--- src/rtl/gpr_wb_arbiter.sv ---
// gpr_wb_arbiter
//   Write-side front end of the GPR file. Merges in-order pipeline WB writes
//   (always accepted, highest priority) with results from the long-latency
//   unit, which are queued in a small FIFO behind a valid/ready handshake.
//   A query port lets ID forward data that is still pending.
//
// Ports
//   clk, reset            clock; synchronous active-low reset
//   wb_en/wb_rw/wb_data   pipeline write request
//   lu_valid/lu_rw/lu_data/lu_ready   long-latency result handshake
//   regWrite/rw/Wd        registered GPR write port
//   q_reg/q_hit/q_data    pending-write query (combinational)
//   pend_cnt              FIFO occupancy, killed entries included
//
// Build option
//   WB_FWD_EN  when defined, the query search is built; otherwise q_hit and
//              q_data are tied to zero.
module gpr_wb_arbiter #(
    parameter int DEPTH = 4,
    parameter int AW    = 2
) (
    input  logic          clk,
    input  logic          reset,
    input  logic          wb_en,
    input  logic [4:0]    wb_rw,
    input  logic [31:0]   wb_data,
    input  logic          lu_valid,
    input  logic [4:0]    lu_rw,
    input  logic [31:0]   lu_data,
    output logic          lu_ready,
    output logic          regWrite,
    output logic [4:0]    rw,
    output logic [31:0]   Wd,
    input  logic [4:0]    q_reg,
    output logic          q_hit,
    output logic [31:0]   q_data,
    output logic [AW:0]   pend_cnt
);

    localparam logic [AW:0] FULL = (AW+1)'(DEPTH);

    logic [4:0]       ent_rw   [DEPTH];
    logic [31:0]      ent_data [DEPTH];
    logic [DEPTH-1:0] ent_valid;
    logic [DEPTH-1:0] ent_kill;
    logic [AW-1:0]    wr_ptr;
    logic [AW-1:0]    rd_ptr;
    logic [AW:0]      count;

    logic wb_go;
    logic push;
    logic enq;
    logic pop;
    logic head_kill;

    assign pend_cnt  = count;
    assign lu_ready  = reset && (count < FULL);
    // A write to $0 is not a pipeline write, so the FIFO may drain instead.
    assign wb_go     = wb_en && (wb_rw != 5'd0);
    assign push      = lu_valid && lu_ready;
    // $0 results complete the handshake but are never stored.
    assign enq       = push && (lu_rw != 5'd0);
    assign pop       = !wb_go && (count != '0);
    assign head_kill = ent_kill[rd_ptr];

    always_ff @(posedge clk) begin
        if (!reset) begin
            regWrite  <= 1'b0;
            rw        <= 5'd0;
            Wd        <= 32'd0;
            wr_ptr    <= '0;
            rd_ptr    <= '0;
            count     <= '0;
            ent_valid <= '0;
            ent_kill  <= '0;
            for (int i = 0; i < DEPTH; i++) begin
                ent_rw[i]   <= 5'd0;
                ent_data[i] <= 32'd0;
            end
        end else begin
            if (wb_go) begin
                regWrite <= 1'b1;
                rw       <= wb_rw;
                Wd       <= wb_data;
                // Queued results for the same register are older than this
                // write and must never reach the register file.
                for (int i = 0; i < DEPTH; i++) begin
                    if (ent_valid[i] && (ent_rw[i] == wb_rw))
                        ent_kill[i] <= 1'b1;
                end
            end else if (pop) begin
                // A killed head still takes its slot this cycle.
                regWrite <= !head_kill;
                if (!head_kill) begin
                    rw <= ent_rw[rd_ptr];
                    Wd <= ent_data[rd_ptr];
                end
                ent_valid[rd_ptr] <= 1'b0;
                ent_kill[rd_ptr]  <= 1'b0;
                rd_ptr            <= rd_ptr + 1'b1;
            end else begin
                regWrite <= 1'b0;
            end

            // Placed after the kill loop so a same-edge push is never killed.
            if (enq) begin
                ent_rw[wr_ptr]    <= lu_rw;
                ent_data[wr_ptr]  <= lu_data;
                ent_valid[wr_ptr] <= 1'b1;
                ent_kill[wr_ptr]  <= 1'b0;
                wr_ptr            <= wr_ptr + 1'b1;
            end

            case ({enq, pop})
                2'b10:   count <= count + 1'b1;
                2'b01:   count <= count - 1'b1;
                default: count <= count;
            endcase
        end
    end

`ifdef WB_FWD_EN
    logic [AW-1:0] idx;

    // Walk oldest to youngest so the youngest live match wins; any FIFO match
    // overrides the output register.
    always_comb begin
        q_hit  = 1'b0;
        q_data = 32'd0;
        idx    = '0;
        if (q_reg != 5'd0) begin
            if (regWrite && (rw == q_reg)) begin
                q_hit  = 1'b1;
                q_data = Wd;
            end
            for (int i = 0; i < DEPTH; i++) begin
                idx = rd_ptr + AW'(i);
                if (((AW+1)'(i) < count) && ent_valid[idx] && !ent_kill[idx]
                    && (ent_rw[idx] == q_reg)) begin
                    q_hit  = 1'b1;
                    q_data = ent_data[idx];
                end
            end
        end
    end
`else
    logic unused_q;
    assign unused_q = ^q_reg;
    assign q_hit    = 1'b0;
    assign q_data   = 32'd0;
`endif

endmodule

--- config.mk ---
export PLATFORM = asap7
export DESIGN_NAME = gpr_wb_arbiter
export DESIGN_NICKNAME = d
export VERILOG_FILES = /design/src/rtl/gpr_wb_arbiter.sv
export SDC_FILE = /design/constraint.sdc
export NUM_CORES = 1
export LEC_CHECK = 0
export ABC_AREA = 1
export BUFFER_PORTS_ARGS = -buffer_cell BUFx2_ASAP7_75t_R
export CAP_MARGIN = 0
export CORE_MARGIN = 1
export CORE_UTILIZATION = 50
export CORNER = TC
export DETAILED_ROUTE_END_ITERATION = 6
export PLACE_DENSITY = 0.72
export SETUP_SLACK_MARGIN = 50.0
export SLEW_MARGIN = 30
export SYNTH_ARGS = -nofsm -noshare
export SYNTH_HDL_FRONTEND = slang
export SYNTH_SLANG_ARGS = --single-unit
export TNS_END_PERCENT = 30
--- constraint.sdc ---
# times in ps, capacitances in fF
create_clock -name clk -period 350 [get_ports clk]
set_clock_uncertainty 5 [all_clocks]
set_input_delay 87.5 -clock clk [delete_from_list [all_inputs] [get_ports clk]]
set_output_delay 87.5 -clock clk [all_outputs]
set_load 5 [all_outputs]
==> results of run 1 <==
==> kinds of logic after synthesis <==
group,count (synthesis),share of synthesized area
other,1,0.0002797
DFF,203,0.3785
xor gates and xnor gates,15,0.01538
and+or+nand+nor,405,0.2400
AOI/OAI and AO/OA,364,0.2651
buffers and inverters,225,0.1008
==> synth_stat cells <==
library cell	n	area [sq um]
DFFHQNx1	203	59.19
BUFx2	66	4.811
OA22x2	33	4.811
BUFx3	26	2.274
NOR3x1	4	0.6415
NOR2x1	120	10.50
INVx1	102	4.461
OA21x2	8	0.8165
NOR2x2	17	2.479
OR4x1	2	0.2041
AND2x2	110	9.623
XNOR2x2	9	1.443
BUFx4	4	0.4082
TIELOx1	1	0.04374
OAI21x1	154	17.96
AND3x4	2	0.4082
NAND2x2	2	0.2916
INVx4	1	0.08748
OAI22x1	41	5.978
AOI21x1	11	1.283
INVx2	2	0.1166
AO221x1	1	0.1458
BUFx4f	5	0.5832
AOI211x1	3	0.5249
BUFx6f	12	1.750
NAND3x1	6	0.9623
AO21x1	112	9.798
INVx3	3	0.2187
AO22x1	1	0.1312
AND3x1	13	1.137
XOR2x2	6	0.9623
NAND2x1	127	11.11
OR3x1	2	0.1750
BUFx12f	4	1.050
==> worst reg2reg max path, stage delays in order (launching register included) <==
cell	delay [ps]
DFFHQNx1	60
BUFx3	28
INVx4	10
BUFx6f	16
NOR2x2	18
INVx3	17
OAI21x1	18
NAND2x2	24
BUFx16f	30
OAI21x1	50
NOR2x1	14
==> flip-flops by register name (all words and copies together), names as in the netlist, named ones only <==
register / cells
regWrite: 1
ent_valid: 4
wr_ptr: 2
ent_kill: 4
rd_ptr: 2
ent_rw: 20
ent_data: 128
pend_cnt: 3
rw: 5
Wd: 32
==> cell type report <==
class                           instances  area [sq um]
Tie cell                               33         1.443
Timing Repair Buffer                  174         15.05
Sequential cell                       203         59.22
Fill cell                            1679         138.8
Multi-Input combinational cell        784         81.46
Tap cell                              130         3.791
Clock buffer                           37         5.249
Inverter                              108         4.928
==> power by group through the flow <==
stage / registers [mW] / clock network [mW] / logic (mW)
final: 0.782 / 0.508 / 0.482
after global routing: 0.784 / 0.532 / 0.504
after CTS: 0.783 / 0.511 / 0.479
after detailed placement: 0.805 / 0 / 0.475
after global placement: 0.804 / 0 / 0.472
after floorplan: 0.800 / 0 / 0.415
==> worst paths after layout <==
path              depth (start not counted)               to  slack [ps]       startpoint
hold reg to reg                           1  ent_data[1][16]          45  ent_data[1][16]
hold / removal                            3  ent_data[1][30]          10      lu_data[30]
setup / recovery                         10            Wd[7]          42      pend_cnt[2]
setup reg to reg                         10            Wd[7]          42      pend_cnt[2]
==> metrics by stage <==
stage          area (sq um)  std cells
6_report              171.1       1469
5_1_grt               171.1       1469
4_1_cts               170.0       1461
3_5_place_dp          164.0       1418
3_3_place_gp          164.0       1418
2_1_floorplan         157.8       1245
==> metal layers <==
layer	routed length [microns]	GRT usage	part of all wire	up-vias
M6	0	0	0	0
M3	1531	0.2054	0.49	528
M4	267	0.01982	0.085	130
M5	135	0.02672	0.043	0
M1	-	-	-	4095
M2	1188	0.2181	0.38	5596
M7	0	0	0	-
==> repair_timing <==
item / CTS / global route
setup endpoints to repair: 16 / 138
cloned: 0 / 1
gates resized for setup: 11 / 11
setup buffers: 6 / 7
pin swaps: 0 / 1
==> results.txt, run 1 <==
- Counting I/O delays and the setup requirement, the final critical path takes a little over 300 ps.
* Arrival time at the worst endpoint: approximately 380 ps
- Setup repair after global routing could not meet its margin everywhere.
- Dividing the detail-routed via count by the number of cells gives approximately 7.0.
* Cell count after synthesis: about 1200
- The routed layout has ~10000 vias.
* Width of the die: 19.69 microns
- The critical path in this run is classified as flop to flop.
* Final design utilization: 0.5522
- Setup TNS: 0 ps
- Root Buffer Master: BUFx4
- STA classifies the critical path endpoint as a flop.
* Maximum number of pins on one net before global-route repair: 39
- For this design the ratio of total power to cell area is around 10000 nW/um^2.
* Crit path buf inv count: 5
- Signed area change from the synthesized netlist to the final layout: 9.435%
- Clock-pin slew was measured on the worst setup and hold paths at ~15 ps.
- From bottom edge to top edge, the die measures 19.69 microns.
- Most frequent cells in the layout: DFFHQNx1 (201), OAI21x1 (154), NAND2x1 (127)
- Max transition margin: 0.6457
- The analysis attributes to cell leakage a power of roughly 150 nW.
- 1st-pass router iterations: 4
- After detailed routing, the number of remaining DRC violations is 0.
- Total of warnings raised by yosys: 1
- The number of hold violations in the final report was 0.
- GRT overflow: 0
* Combinational group share of total power: 0.272
- Antenna diode count: 0
* I/O Buffers: ~120
* Ratio of final minimum period to clock period: 0.8793
* Clock latency on the worst-skew pair: 96 ps
* Max frequency: between 3 and 4 GHz
* Setup violators final: 0
- The mapped netlist covers about 160 sq um.
- The tightest hold path in the finished design has a slack of 9.713 ps.
- The floorplan step defined a die boundary enclosing just under 400 sq um.
- VDD sags by at most 0.002825 V.
* Critical path's slowest cell: DFFHQNx1
- Timing analysis after detailed placement gives a worst setup slack of 11.48 ps.
- Along the worst path, the maximum fanout reaches 37.
- Vias in the first global route: between 9000 and 10000
- Standard-cell rows: 65
* Clock share of power: 0.286
* Proportion of power drawn by flip-flops and latches: 0.442
- Pins Over Slew Limit: 0
- Core area: about 310 sq um
- TritonCTS built the clock tree.
- At the end of routability-driven placement, the weighted congestion stood at 0.5829.
- The first global-routing pass estimated slightly below 5000 microns of wire.
* Number of levels in the clock H-tree: 1
* Count of antenna-violating nets left after detailed routing: 0
- MaxCap Viol Count: 0
* Worst Tran Pin Value: ~110 ps
* Number of hold buffers added after CTS: 0
* Internal power: 1.223 mW
- CTS Buf Count: 25
- Summed over all nets, the switching power comes to between 0.5 and 0.6 mW.
- Counting flops and latches in the post-synthesis netlist gives just over 200.
- The first routing iteration left approximately 160 violations.
* Switching part of the total power: 0.3098
- Share of cells above drive strength 1: 0.3055
- The run finished with clean final reports.
* Most frequent cell on the critical path: OAI21x1
- Number of different library cells in the post-synthesis netlist: 34
* Series of cell instances along the critical path: BUFx3 > INVx4 > BUFx6f > NOR2x2 > INVx3 > OAI21x1 > NAND2x2 > BUFx16f > OAI21x1 > NOR2x1
* Clock sink count: 203
* Fraction of the yosys area taken by sequential cells: 0.3785
- The routed design has 3123 microns of wire.
* Category of the worst setup path launch point: flop
- The cell family contributing the most delay on the critical path is buffers and inverters.
- STA puts the critical path data required time at 424 ps.
- Maximum clock path buffer count: 3
- Most common cell after layout, fill and taps aside: DFFHQNx1
- Across every metal layer, demand over resource in global routing totals 0.09716.
* Power, Total: about 1.8 mW
* Sum of net half-perimeters after detailed placement: between 2000 and 2500 microns
- At the end of the flow, the number of nets in the layout was between 1000 and 1500.
- The min-delay analysis places its worst path in the category primary input to flop.
* CP max stage delay: ~60 ps
* I/O pins: 158
- The initial utilization of the core area, before any placement, comes to 0.5046.
* Average routed wire per standard cell: ~2.1 microns
- Worst path setup slack after routing: between 40 and 50 ps
- Mean instance size in the synthesized netlist: 0.1289 sq um
Note: power is estimated with default switching activity, not from simulation.
==> inputs of run 2 (changes only) <==
--- a/config.mk
+++ b/config.mk
@@ -9,10 +9,11 @@
 export BUFFER_PORTS_ARGS = -buffer_cell BUFx2_ASAP7_75t_R
 export CAP_MARGIN = 0
 export CORE_MARGIN = 1
-export CORE_UTILIZATION = 50
+export CORE_UTILIZATION = 63
 export CORNER = TC
+export CTS_CLUSTER_DIAMETER = 40
 export DETAILED_ROUTE_END_ITERATION = 6
-export PLACE_DENSITY = 0.72
+export PLACE_DENSITY = 0.87
 export SETUP_SLACK_MARGIN = 50.0
 export SLEW_MARGIN = 30
 export SYNTH_ARGS = -nofsm -noshare
==> constraint.sdc (replaced) <==
# times in ps, capacitances in fF
create_clock -name clk -period 390 [get_ports clk]
set_clock_uncertainty 5 [all_clocks]
set_input_delay 97.5 -clock clk [delete_from_list [all_inputs] [get_ports clk]]
set_output_delay 97.5 -clock clk [all_outputs]
set_load 5 [all_outputs]
==> results.txt, run 2 (synthesis results as in run 1) <==
- Pwr/cell area: 9565 nW/um^2 (was 10360 nW/um^2)
- Average routed wire per standard cell: 2.066 microns (was 2.126 microns)
- The clock input transition at the sequential cells of the worst setup and hold paths was 16 ps (was 15 ps).
- Category of the worst setup path launch point: flop (unchanged)
- Final design utilization: 0.6825 (was 0.5522)
- CP max stage delay: 68 ps (was 60 ps)
- CP Class: flop to output port (was flop to flop)
- The number of port buffers was 119 (unchanged).
- Crit path buf inv count: 2 (was 5)
- Width of the die: 17.76 microns (was 19.69 microns)
- The count of cells resized by post-cts repair was 0 (was 11).
* Biggest regs: ent_data x128, Wd x32, ent_rw x20 (unchanged)
- The pin count of the biggest net entering global routing was 56 (was 39).
- Critical path's slowest cell: DFFHQNx1 (unchanged)
- The signal arrival time at the worst endpoint came to 230 ps (was 382 ps).
* Core area: 246.1 sq um (was 309.9 sq um)
- The static leakage power is 145.5 nW (was 150.6 nW).
- The final HPWL from detailed placement came to 1951 microns (was 2134 microns).
* Standard-cell rows: 58 (was 65)
* Final nets: 1381 (was 1412)
- The total clock buffers created by CTS was 24 (was 25).
- Pins Over Slew Limit: 0 (unchanged)
* Max FFs per register: 128 (unchanged)
* Worst Tran Pin Value: 182.9 ps (was 113.4 ps)
- The setup TNS is 0 ps (unchanged).
- The first-pass GRT wire length came to 4702 microns (was 4863 microns).
- The tightest slew margin relative to the limit is 0.4284 (was 0.6457).
* Worst supply voltage drop on vdd: 0.004347 V (was 0.002825 V)
- Unrepaired setup endpoints after global routing: true (unchanged)
* Worst path setup slack after routing: 57.24 ps (was 42.26 ps)
- The ratio of cells with drive above 1 in the final layout came to 0.2913 (was 0.3055).
* Maximum clock path buffer count: 3 (unchanged)
- The number of top-level pins is 158 (unchanged).
* 1st-pass router iterations: 4 (unchanged)
- The filler cell count in the final layout came to 1295 (was 1679).
- The count of routing violations after the opening detailed-route iteration is 181 (was 158).
* Register bank with the most flops: ent_data (unchanged)
- The total detailed-routing wirelength came to 2956 microns (was 3123 microns).
- The total setup violations reported at the end of the flow was 0 (unchanged).
- The category of cells accounting for the largest share of critical-path delay was flip-flops (was buffers and inverters).
- Most frequent cells in the layout: DFFHQNx1 (202), OAI21x1 (154), BUFx2 (128) (was DFFHQNx1 (201), OAI21x1 (154), NAND2x1 (127)).
- Required arrival time at the worst endpoint: 288 ps (was 424 ps)
- Most common cell after layout, fill and taps aside: DFFHQNx1 (unchanged)
- Series of cell instances along the critical path: INVx1 > BUFx2 (was BUFx3 > INVx4 > BUFx6f > NOR2x2 > INVx3 > OAI21x1 > NAND2x2 > BUFx16f > OAI21x1 > NOR2x1)
- The number of max-cap violations was 0 (unchanged).
- Chip Height: 17.76 microns (was 19.69 microns)
* Starting Density: 0.6355 (was 0.5046)
* Crit end category: output port (was flop)
- Status: finished clean (unchanged).
* Combined global-route utilization of all metal layers: 0.1117 (was 0.09716)
- The total number of vias is 10150 (was 10350).
- GRT overflow: 0 (unchanged)
- The root buffer cell is BUFx4 (unchanged).
- Antenna diode count: 0 (unchanged)
- The area taken by multi-input logic gates came to 81.40 sq um (was 81.46 sq um).
- The number of clock sinks seen by CTS came to 203 (unchanged).
- In the finished design, the share of the clock period the worst path needs comes to 0.8532.
- The via count of the first global-routing pass came to 9703 (was 9744).
* Count of antenna-violating nets left after detailed routing: 0 (unchanged)
- Largest fanout on the critical path: 3 (was 37)
* CTS tree: built (unchanged)
- The class of the most critical hold timing path is primary input to flop (unchanged).
- The H-tree level count came to 1 (unchanged).
- Area of the die: 315.2 sq um (was 387.5 sq um)
* DRC violation count after routing: 0 (unchanged)
- Subtracting the final worst setup slack from the clock period gives between 300 and 400 ps.
- Max frequency: roughly 3 GHz
* Area used by sequential logic in the layout: 59.21 sq um (was 59.22 sq um)
- Power, Total: 1.607 mW (was 1.772 mW)
- The setup slack at placement is 32.90 ps (was 11.48 ps).
- Number of vias per cell after detailed routing: 7.089 (was 7.045)
- The number of hold violations in the final report was 0 (unchanged).
* Final RePlAce weighted congestion: 0.5586 (was 0.5829)
- Signed area change from the synthesized netlist to the final layout: 7.403% (was 9.435%)
- The clock insertion delay at the later pin of the skew report is 96 ps (about the same).
==> run 2: cell types whose count changed in the layout (fill, tap and decap cells not counted), sizes merged <==
cell  previous run  this run
BUF            211       187
==> run 2: repair_timing <==
item | 4_1_cts | 5_1_grt
hold buffers | 0 | 0
endpoints found under the hold margin | 0 | 0
setup buffers | 1 | 1
setup endpoints to repair | 1 | 2
==> run 2: final timing paths <==
kind,start,to,slack [ps],cells past startpoint
max,pend_cnt[0],pend_cnt[0],57,2
min,lu_data[25],ent_data[1][25],19,3
max reg2reg,rd_ptr[1],Wd[17],68,8
min reg2reg,ent_data[1][6],ent_data[1][6],45,1
==> run 2: final cells by class <==
class,count,share of cell area
Sequential cell,203,0.3525
Clock buffer,43,0.03542
Inverter,108,0.02917
Multi-Input combinational cell,784,0.4846
Tie cell,33,0.008594
Tap cell,116,0.02014
Timing Repair Buffer,144,0.06953
==> run 2: worst register-to-register path: stages (launching register included) <==
cell,delay [ps]
DFFHQNx1,78
INVx2,23
OAI21x1,13
AOI21x1,14
OAI21x1,35
NAND2x2,21
INVx4,48
NOR2x1,58
NOR2x2,14
==> run 2: power by group <==
group / switching (mW) / internal [mW]
Clock: 0.216 / 0.274
Combinational: 0.252 / 0.163
Sequential: 0.0241 / 0.678
==> run 2: through the flow <==
step	cell area (sq um)	cells	hold slack (ps)
2_1_floorplan	157.8	1245	43.97
3_3_place_gp	161.8	1386	45.08
3_5_place_dp	161.8	1386	45.46
4_1_cts	167.9	1430	18.14
5_1_grt	168.0	1431	16.03
6_report	168.0	1431	18.87
==> run 2: routing by layer <==
| layer | share of wire | wire (microns) | global-route usage | vias up |
|---|---|---|---|---|
| M3 | 0.49 | 1446 | 0.2318 | 563 |
| M4 | 0.11 | 315 | 0.02441 | 128 |
| M1 | - | - | - | 4040 |
| M2 | 0.36 | 1066 | 0.2575 | 5414 |
| M7 | 0 | 0 | 0 | - |
| M6 | 0 | 0 | 0 | 0 |
| M5 | 0.043 | 128 | 0.02929 | 0 |
==> inputs of run 3 (changes only) <==
--- a/config.mk
+++ b/config.mk
@@ -9,11 +9,11 @@
 export BUFFER_PORTS_ARGS = -buffer_cell BUFx2_ASAP7_75t_R
 export CAP_MARGIN = 0
 export CORE_MARGIN = 1
-export CORE_UTILIZATION = 63
+export CORE_UTILIZATION = 60
 export CORNER = TC
 export CTS_CLUSTER_DIAMETER = 40
 export DETAILED_ROUTE_END_ITERATION = 6
-export PLACE_DENSITY = 0.87
+export PLACE_DENSITY = 0.84
 export SETUP_SLACK_MARGIN = 50.0
 export SLEW_MARGIN = 30
 export SYNTH_ARGS = -nofsm -noshare
==> results.txt, run 3 (synthesis results as in run 1) <==
- Status: finished clean (unchanged)
* Capture point of the critical path: pend_cnt[0] (unchanged)
- The flip-flop count of the largest register after layout came to 128 (unchanged).
- The slew at the pin closest to its max-slew limit is 206.5 ps (was 182.9 ps).
- The remaining routing DRC violations was 0 (unchanged).
* Area of the multi-input gates: 81.40 sq um (unchanged)
- The total number of vias was 10180 (was 10150).
* Root Buffer Master: BUFx4 (unchanged)
- Post-CTS sizing: 0 (unchanged)
* Combined global-route utilization of all metal layers: 0.1078 (was 0.1117)
* Maximum clock path buffer count: 3 (unchanged)
- Most frequent cells in the layout: DFFHQNx1 (202), OAI21x1 (154), NAND2x1 (127) (was DFFHQNx1 (202), OAI21x1 (154), BUFx2 (128)).
- The detail-routed via count per cell was 7.141 (was 7.089).
* Source of the critical timing path: pend_cnt[0] (unchanged)
- The total power divided by cell area is 9418 nW/um^2 (was 9565 nW/um^2).
- The final net count was 1382 (was 1381).
* Standard-cell rows: 59 (was 58)
- The minimum hold slack was 20.99 ps (was 18.87 ps).
* Area of the die: 329.2 sq um (was 315.2 sq um)
- The clock input transition at the sequential cells of the worst setup and hold paths was 15 ps (was 16 ps).
* Setup violators final: 0 (unchanged)
- The area of placed instances is 162.1 sq um (was 161.8 sq um).
- Biggest regs: ent_data x128, Wd x32, ent_rw x20 (unchanged)
- Pins Over Slew Limit: 0 (unchanged)
- The top metal layer carrying routed signals is M5 (unchanged).
- Setup TNS: 0 ps (unchanged)
* Reg2reg path depth: 7 (was 8)
* Worst supply voltage drop on vdd: 0.004679 V (was 0.004347 V)
- The class of the most critical hold timing path is primary input to flop (unchanged).
- I/O pins: 158 (unchanged)
- Share of cells above drive strength 1: 0.2875 (was 0.2913)
- CP Class: flop to output port (unchanged)
* Register bank with the most flops: ent_data (unchanged)
- The routed length on M3 came to 1452 microns (was 1446 microns).
- Internal reg-to-reg setup slack: 75 ps (was 68 ps)
* M4 Wirelength: 312 microns (was 315 microns)
- Ratio of final minimum period to clock period: 0.8443 (was 0.8532)
- The nature of the critical path endpoint is an output port (unchanged).
- The post-route standard cell area excluding fillers is 167.6 sq um (was 168.0 sq um).
* Max transition margin: 0.3547 (was 0.4284)
* Fin crit period: 329.3 ps (was 332.8 ps)
* Reported leakage power: 145.1 nW (was 145.5 nW)
- Final RePlAce weighted congestion: 0.5635 (was 0.5586)
* Chip Height: 18.14 microns (was 17.76 microns)
- Required arrival time at the worst endpoint: 288 ps (about the same)
- The starting density of the core is 0.6101 (was 0.6355).
- Global-route wire length before repair: 4630 microns (was 4702 microns)
- The filler cell count in the final layout came to 1380 (was 1295).
- Clock latency on the worst-skew pair: 95 ps (was 96 ps)
* Pre-CTS setup slack: 20.73 ps (was 32.90 ps)
- The utilization after layout is 0.6539 (was 0.6825).
- R2r startpoint: rd_ptr[0] (was rd_ptr[1])
- Average routed wire per standard cell: 2.072 microns (was 2.066 microns)
- The first-pass iteration count of the detailed router came to 4 (unchanged).
- Most common cell after layout, fill and taps aside: DFFHQNx1 (unchanged)
* Maximum number of pins on one net before global-route repair: 76 (was 56)
- The flip-flop and latch area was 59.21 sq um (unchanged).
- I/O Buffers: 119 (unchanged)
- The capturing point of the worst reg2reg path was Wd[17] (unchanged).
- Number of levels in the clock H-tree: 1 (unchanged)
* Width of the die: 18.14 microns (was 17.76 microns)
- The number of max-cap violations is 0 (unchanged).
- Worst path setup slack after routing: 60.71 ps (was 57.24 ps)
- Count of antenna-violating nets left after detailed routing: 0 (unchanged)
- CTS tree: built (unchanged)
* Vias in the first global route: 9804 (was 9703)
- Antenna diode count: 0 (unchanged)
* WL final: 2954 microns (was 2956 microns)
* Sum of net half-perimeters after detailed placement: 1974 microns (was 1951 microns)
- The critical-path maximum fanout was 3 (unchanged).
- Final count of hold timing violations: 0 (unchanged)
- CTS Buf Count: 25 (was 24)
- The relative area change from synthesis to final layout came to 7.179% (was 7.403%).
* Unrepaired setup endpoints after global routing: true (unchanged)
- The number of clock sinks seen by CTS was 203 (unchanged).
* Category of the worst setup path launch point: flop (unchanged)
- Core area: 256.3 sq um (was 246.1 sq um)
- The aggregate global routing overflow is 0 (unchanged).
* Length of routed wiring on M2: 1060 microns (was 1066 microns)
* Max frequency: 3.037 GHz (was 3.005 GHz)
- Arrival time at the worst endpoint: 227 ps (was 230 ps)
* Iteration-0 DRC Markers: 160 (was 181)
## run 3: metal layers
layer	up-vias	GRT usage
M1	4034	-
M2	5456	0.2425
M3	571	0.2263
M4	122	0.02604
M5	0	0.02990
M6	0	0
M7	-	0
## run 3: timing repair
| action | CTS | global route |
|---|---|---|
| hold buffers | 0 | 0 |
| setup buffers | 0 | 2 |
| setup endpoints to repair | 0 | 2 |
## run 3: where the power goes
part	leakage (nW)	switching (mW)	internal (mW)
Clock	6.97	0.206	0.252
Sequential	45.2	0.0241	0.679
Combinational	92.9	0.252	0.166
Total	145	0.482	1.10
## run 3: stage by stage
stage          std cells  power (mW)
6_report            1426       1.579
4_1_cts             1424       1.584
2_1_floorplan       1245       1.091
3_5_place_dp        1388       1.141
5_1_grt             1426       1.622
3_3_place_gp        1388       1.137
## run 3: critical path, cell delays in order, from the launching register on
cell,delay (ps)
DFFHQNx1,67
INVx1,30
BUFx2,35
## run 3: cell type report
type	instances	area share
clock buffers	36	0.03166
repair buffers	144	0.07107
flip-flops and latches	203	0.3533
well taps	118	0.02053
tie cells	33	0.008612
inverters	108	0.02923
multi-input cells	784	0.4856
## run 3: how the worst min path moves through the flow
stage                          from         endpoint  slack [ps]  depth (start not counted)
floorplan            ent_data[1][0]   ent_data[1][0]          44                          1
finish                  lu_data[29]  ent_data[1][29]          21                          3
CTS                     lu_data[29]  ent_data[1][29]          18                          3
detailed placement  ent_data[1][15]  ent_data[1][15]          46                          1
global placement     ent_data[1][5]   ent_data[1][5]          45                          1
global route            lu_data[30]  ent_data[1][30]          16                          3
